**config.mk**
```make
export PLATFORM = asap7
export DESIGN_NAME = miinst_issue_queue
export DESIGN_NICKNAME = d
export VERILOG_FILES = /design/src/rtl/miinst_issue_queue.sv
export SDC_FILE = /design/constraint.sdc
export NUM_CORES = 2
export LEC_CHECK = 0
export BUFFER_PORTS_ARGS = -buffer_cell BUFx3_ASAP7_75t_R
export CAP_MARGIN = 20
export CORE_MARGIN = 1
export CORE_UTILIZATION = 37
export CORNER = BC
export DETAILED_ROUTE_END_ITERATION = 8
export MAX_ROUTING_LAYER = M5
export SLEW_MARGIN = 5
export SYNTH_ARGS = -nofsm -noshare
export SYNTH_HDL_FRONTEND = slang
export SYNTH_SLANG_ARGS = --single-unit
```
**constraint.sdc**
```tcl
# times in ps, capacitances in fF
create_clock -name clk -period 610 [get_ports clk]
set_input_delay 0 -clock clk [delete_from_list [all_inputs] [get_ports clk]]
set_output_delay 0 -clock clk [all_outputs]
set_load 2 [all_outputs]
```
**src/rtl/miinst_issue_queue.sv**
```systemverilog
// Micro-instruction issue queue: accepts NOP-compacted bundles from fetch and
// issues one entry per cycle in arrival/slot order, with backpressure and flush.
`ifndef MQ_N
`define MQ_N 4
`endif

package miinst_pkg;
  typedef enum logic [4:0] {
    MIOP_NOP  = 5'd0,
    MIOP_ADD  = 5'd1,
    MIOP_ADDI = 5'd2,
    MIOP_L    = 5'd3,
    MIOP_MOV  = 5'd4,
    MIOP_S    = 5'd5,
    MIOP_BR   = 5'd6
  } miop_e;

  typedef struct packed {
    miop_e       op;
    logic [4:0]  d;
    logic [4:0]  s;
    logic [4:0]  t;
    logic [15:0] imm;
    logic [1:0]  bmd;
    logic [31:0] pc;
  } miinst_t;
endpackage

module miinst_issue_queue
  import miinst_pkg::*;
#(
  parameter int MQ_N  = `MQ_N,
  parameter int DEPTH = 8
) (
  input  logic                         clk,
  input  logic                         reset,
  input  logic                         flush,
  input  logic                         bundle_valid,
  input  miinst_t [MQ_N-1:0]           bundle,
  output logic                         bundle_ready,
  output logic                         issue_valid,
  output miinst_t                      issue_miinst,
  input  logic                         issue_ready,
  output logic [$clog2(DEPTH+1)-1:0]   count
);

  localparam int PW = $clog2(DEPTH);
  localparam int CW = $clog2(DEPTH+1);

  miinst_t         mem [DEPTH];
  logic [PW-1:0]   wr_ptr;
  logic [PW-1:0]   rd_ptr;
  logic [CW-1:0]   off [MQ_N];
  logic [CW-1:0]   k;
  logic            accept;
  logic            pop;

  // Readiness deliberately ignores NOP slots and a same-cycle pop so it never
  // depends on bundle contents.
  assign bundle_ready = ((CW'(DEPTH) - count) >= CW'(MQ_N)) & ~flush;
  assign issue_valid  = (count != '0) & ~flush;
  assign issue_miinst = mem[rd_ptr];
  assign accept       = bundle_valid & bundle_ready;
  assign pop          = issue_valid & issue_ready;

  // Prefix count of non-NOP slots gives each live slot its compacted offset.
  always_comb begin
    k = '0;
    for (int i = 0; i < MQ_N; i++) begin
      off[i] = k;
      if (bundle[i].op != MIOP_NOP) begin
        k = k + CW'(1);
      end else begin
        k = k;
      end
    end
  end

  // Storage is intentionally unreset; only pointers and count define occupancy.
  always_ff @(posedge clk) begin
    if (accept) begin
      for (int i = 0; i < MQ_N; i++) begin
        if (bundle[i].op != MIOP_NOP) begin
          mem[wr_ptr + PW'(off[i])] <= bundle[i];
        end
      end
    end
  end

  always_ff @(posedge clk or posedge reset) begin
    if (reset) begin
      wr_ptr <= '0;
      rd_ptr <= '0;
      count  <= '0;
    end else if (flush) begin
      wr_ptr <= '0;
      rd_ptr <= '0;
      count  <= '0;
    end else begin
      if (accept) begin
        wr_ptr <= wr_ptr + PW'(k);
      end
      if (pop) begin
        rd_ptr <= rd_ptr + PW'(1);
      end
      count <= count + (accept ? k : CW'(0)) - (pop ? CW'(1) : CW'(0));
    end
  end

endmodule

```
---- After elaboration in Yosys (flattened, before gate mapping) ----
Memories as Yosys holds them, arrays and structs flattened.
Cells that the tools add are included.
operators by class
  $add $sub $neg .......................... 11
  $lt $le $gt $ge ......................... 1
  muxes and demuxes ....................... 23
  bitwise gates (word level) .............. 5
  reductions and logical operators ........ 7
operators by type and width
  kind                                                                                 number
  4-bit two-way mux                                                                    5
  5-bit nonzero test                                                                   4
  1-bit two-way mux                                                                    14
  3-bit adder                                                                          4
  4-bit by 1-bit adder with 4-bit output, second input constant                        3
  3-bit two-way mux                                                                    4
  4-bit adder                                                                          1
  1-bit AND                                                                            4
  4-bit by 3-bit greater-or-equal comparator with 1-bit output, second input constant  1
  2-bit nonzero test                                                                   2
  4-bit nonzero test                                                                   1
  4-bit by 1-bit subtractor with 4-bit output                                          1
  4-bit subtractor, first input constant                                               1
  3-bit by 1-bit adder with 3-bit output, second input constant                        1
  1-bit NOT                                                                            1
word-level totals
  flip-flop bits (word level) ............. 10
  RAM bits ................................ 560
  input bits .............................. 285
  output and inout port bits .............. 76
  logic and storage cells ................. 51
  memories kept ........................... 1
memory list
  name  words  bits a word  rd ports  clocked after Yosys merged registers in  write ports  line  source
  mem   8      70           1         0                                        4            50    miinst_t mem [DEPTH];

---- Depth between registers and ports, before layout ----
  depth after elaboration ................. 12
  depth in mapped cells ................... 16
  mapped depth without buffers ............ 11

---- Worst setup path before layout ----
OpenSTA, ideal clock, no wires.
  kind .................................... input port to flip-flop
  from .................................... input bundle[208] in the netlist's numbering
  to ...................................... memory mem[1][65] in the netlist's numbering
  setup time .............................. 15.2 ps
  data arrival time ....................... 344.4 ps
  path slack .............................. 250.4 ps
  cell stages on the path ................. 15
  path through ............................ BUFx3 -> OR5x2 -> XNOR2x1 -> XNOR2x1 -> NAND2x1 -> FAx1 -> BUFx2 -> INVx1 -> AND2x2 -> AND3x1 -> NOR2x2 -> BUFx4f -> BUFx4f -> NAND2x1 -> OA211x2
RTL lines
  item                line  source
  start: declaration  39    input miinst_t [MQ_N-1:0] bundle,
  end: declaration    50

==> impl_metrics.yaml <==
status:
  status: "complete, no violations"
layout:
  syn_to_final_growth_pct: 21.5
  fillCellCount: 9130
  antenna_cells: 0
  finalNetCount: 7496
  multiInputGateArea_sq_um: 420
  fin_cells: 7620
  seqCellArea_sq_um: 167
  drive_gt1_share_pct: 55.6
  final_util_pct: 45.2
timing:
  maxSlewViolCount: 0
  fin_crit_sh_pct: 90.9
  hold_violations: 0
  worst_slew_pin_slew_ps: 292
  setup_viol: 0
  holdWs_ps: 2.17
  fmax_ghz: 1.80
  period_needed_ps: 555
  finalSetupTns_ps: 0
  fin_worst_skew_ps: 9.89
  layout_setup_ws_ps: 55.3
  grt_setup_unrepaired: "false"
  slew_headroom_pct: 8.65
power_and_ir_drop:
  power.density_nw_per_um2: 11900
  peakVddDrop_uv: 5330
  p_leak_nw: 502
synthesis:
  ys_ff_latch: 570
  synth_fa_ha_area_share_pct: 0.145
  synth_compound_area_share_pct: 39.0
  synth_warnings: 1
  synth_xor_area_share_pct: 0.450
  synth_common_cells: "AO21x1 (776), BUFx2 (567), DFFHQNx1 (560), AND2x2 (518), INVx1 (518)"
  syn_avg_cell_area_sq_um: 0.114
  yosysTopAreaCell: "DFFHQNx1"
  syn_area_sq_um: 654
  async_flop_share_pct: 1.75
  yosysTopAreaCellShare_pct: 25.0
  synth_comb_area_leader: "compound AO/OA/AOI/OAI gates"
  ys.flop_type: "DFFHQNx1"
  yosysMostFrequentCell: "AO21x1"
  ys_types: 46
  postSynthCellCount: 5735
  yosysSeqAreaShare_pct: 25.5
  synth_area_leaders: "DFFHQNx1 (25%), AO21x1 (10%), OA211x2 (8.8%), AO221x1 (7.7%), AND2x2 (6.9%)"
  synth-simple-area-share_pct: 24.3
clock_tree:
  htreeDepth: 2
  clkTransAtPathRegs_ps: 21
  cts_tree: "built"
  cts_root_buffer: "BUFx8"
  cts_setup_buffers: 0
  cts.path.max_buffers: 3
  clock_sinks: 570
  numCtsBuffers: 34
  clk_latency_ps: 78
  post_cts_resize_count: 0
place:
  gp_congestion: 0.644
  port_buffers: 360
  dp_cells: 5973
  post-dp-hpwl_mm: 14.3
  post-place-ws_ps: 37.2
worst_setup_path:
  crit_path_start: "wr_ptr[0]$_DFFE_PP0P_"
  worstPathMaxFanout: 33
  arrival_ps: 623
  worstSetupPathType: "reg -> reg"
  endpoint_kind: "register"
  startpoint_type: "register"
  worst_ep_required_time_ps: 679
  r2r_setup_slack_ps: 55
  r2r_start: "wr_ptr[0]$_DFFE_PP0P_"
floorplanning:
  die_area_sq_um: 1940
  die_h_microns: 44.0
  core_area_sq_um: 1760
  die_width_microns: 44.0
  ioPinCount: 361
  initial_core_util_pct: 37.2
  placementRows: 155
drt:
  avgViaCountPerCell: 9.08
  drc: 0
  vias: 69200
  antenna_left: 0
  drt_pre_antenna_iters: 5
  drt-total-wl_mm: 27.6
  drt_iter0_markers: 2506
  routedWlPerCell_microns: 3.62
grt:
  grt_first_pass_wirelength_mm: 37.3
  grt.total_usage_pct: 20.6
  grt_max_degree: 145
  overflow: 0
  grt_pass1_vias: 56100
min_path:
  worst_hold_startpoint: "bundle[18]"
  hold_path.class: "in -> reg"
job:
  cap_violations: 0
routing by layer:
metal	global-route usage, %	wire [microns]	vias up
M7	-	0	-
M1	-	-	23600
M4	3.66	4520	898
M5	3.07	948	0
M2	36.8	8850	37100
M6	-	0	0
M3	33.0	13200	7584
logic make-up (layout without fill, tap and decap cells):
kind of cell | Yosys count | count (layout)
AO/OA/AOI/OAI | 2204 | 2204
XOR/XNOR | 18 | 18
adder cells (fa/ha/maj) | 5 | 5
buffers and inverters | 1133 | 2621
flip-flops | 570 | 570
other | 1 | 10
AND/OR/NAND/NOR | 1804 | 1804
worst max-delay path, cell delays in order, from the launching register on:
cell and delay [ps]:
DFFASRHQNx1 41, BUFx3 26, INVx1 24, NAND2x1 19
FAx1 123, INVx1 34, AND3x2 63, NOR2x2 81
BUFx3 44, AO222x2 45, BUFx2 14
layout by cell type (no fill, tap or decap), types with 12 or more instances in the layout:
master,Yosys,routed
NAND2x1,441,430
OR2x2,271,271
BUFx3,30,423
AO21x1,776,774
OA211x2,492,492
BUFx16f,0,33
BUFx6f,7,30
AO221x1,345,345
AND3x1,305,296
BUFx2,567,1589
NOR2x1,77,75
AO222x2,207,207
AND2x2,518,516
INVx1,518,516
DFFHQNx1,560,560
OA22x2,69,69
XNOR2x2,12,12
OA21x2,290,290
NAND2x2,4,15
OR3x1,154,149
flip-flops by register name (all words and copies together), names as in the netlist:
name,flops
wr_ptr,3
mem,560
rd_ptr,3
count,4
metrics by stage:
stage / instance area (sq um) / total power [mW]
finish: 794 / 9.43
global route: 794 / 9.64
CTS: 767 / 9.20
detailed placement: 664 / 7.55
global placement: 663 / 7.53
floorplan: 654 / 6.77
where the power goes:
part	switching, mW	internal [mW]	total, mW
combinational	2.11	2.92	5.04
clock	0.577	0.655	1.23
sequential	0.453	2.71	3.16
total	3.15	6.28	9.43
area by class of cell:
type / count / area share (%)
Sequential cell: 570 / 21.0
Inverter: 519 / 2.87
Clock buffer: 54 / 1.78
Clock inverter: 7 / 0.0844
Multi-Input combinational cell: 4031 / 52.9
Tie cell: 10 / 0.0551
Timing Repair Buffer: 2041 / 19.9
Tap cell: 388 / 1.42
path summary, 6_finish.rpt:
path                       cells after the start                    end
setup / recovery                              10   mem[4][42]$_DFFE_PP_
hold / removal                                 7   mem[4][18]$_DFFE_PP_
setup reg to reg                              10   mem[4][42]$_DFFE_PP_
hold reg to reg                                1   mem[2][28]$_DFFE_PP_
max in group asynchronous                      9  wr_ptr[2]$_DFFE_PP0P_
min in group asynchronous                      9  wr_ptr[1]$_DFFE_PP0P_
timing repair:
action                      CTS  global route
hold endpoints to repair    580           247
hold buffers               1210           375
setup endpoints to repair     0             0
Note: power is estimated with default switching activity, not from simulation.
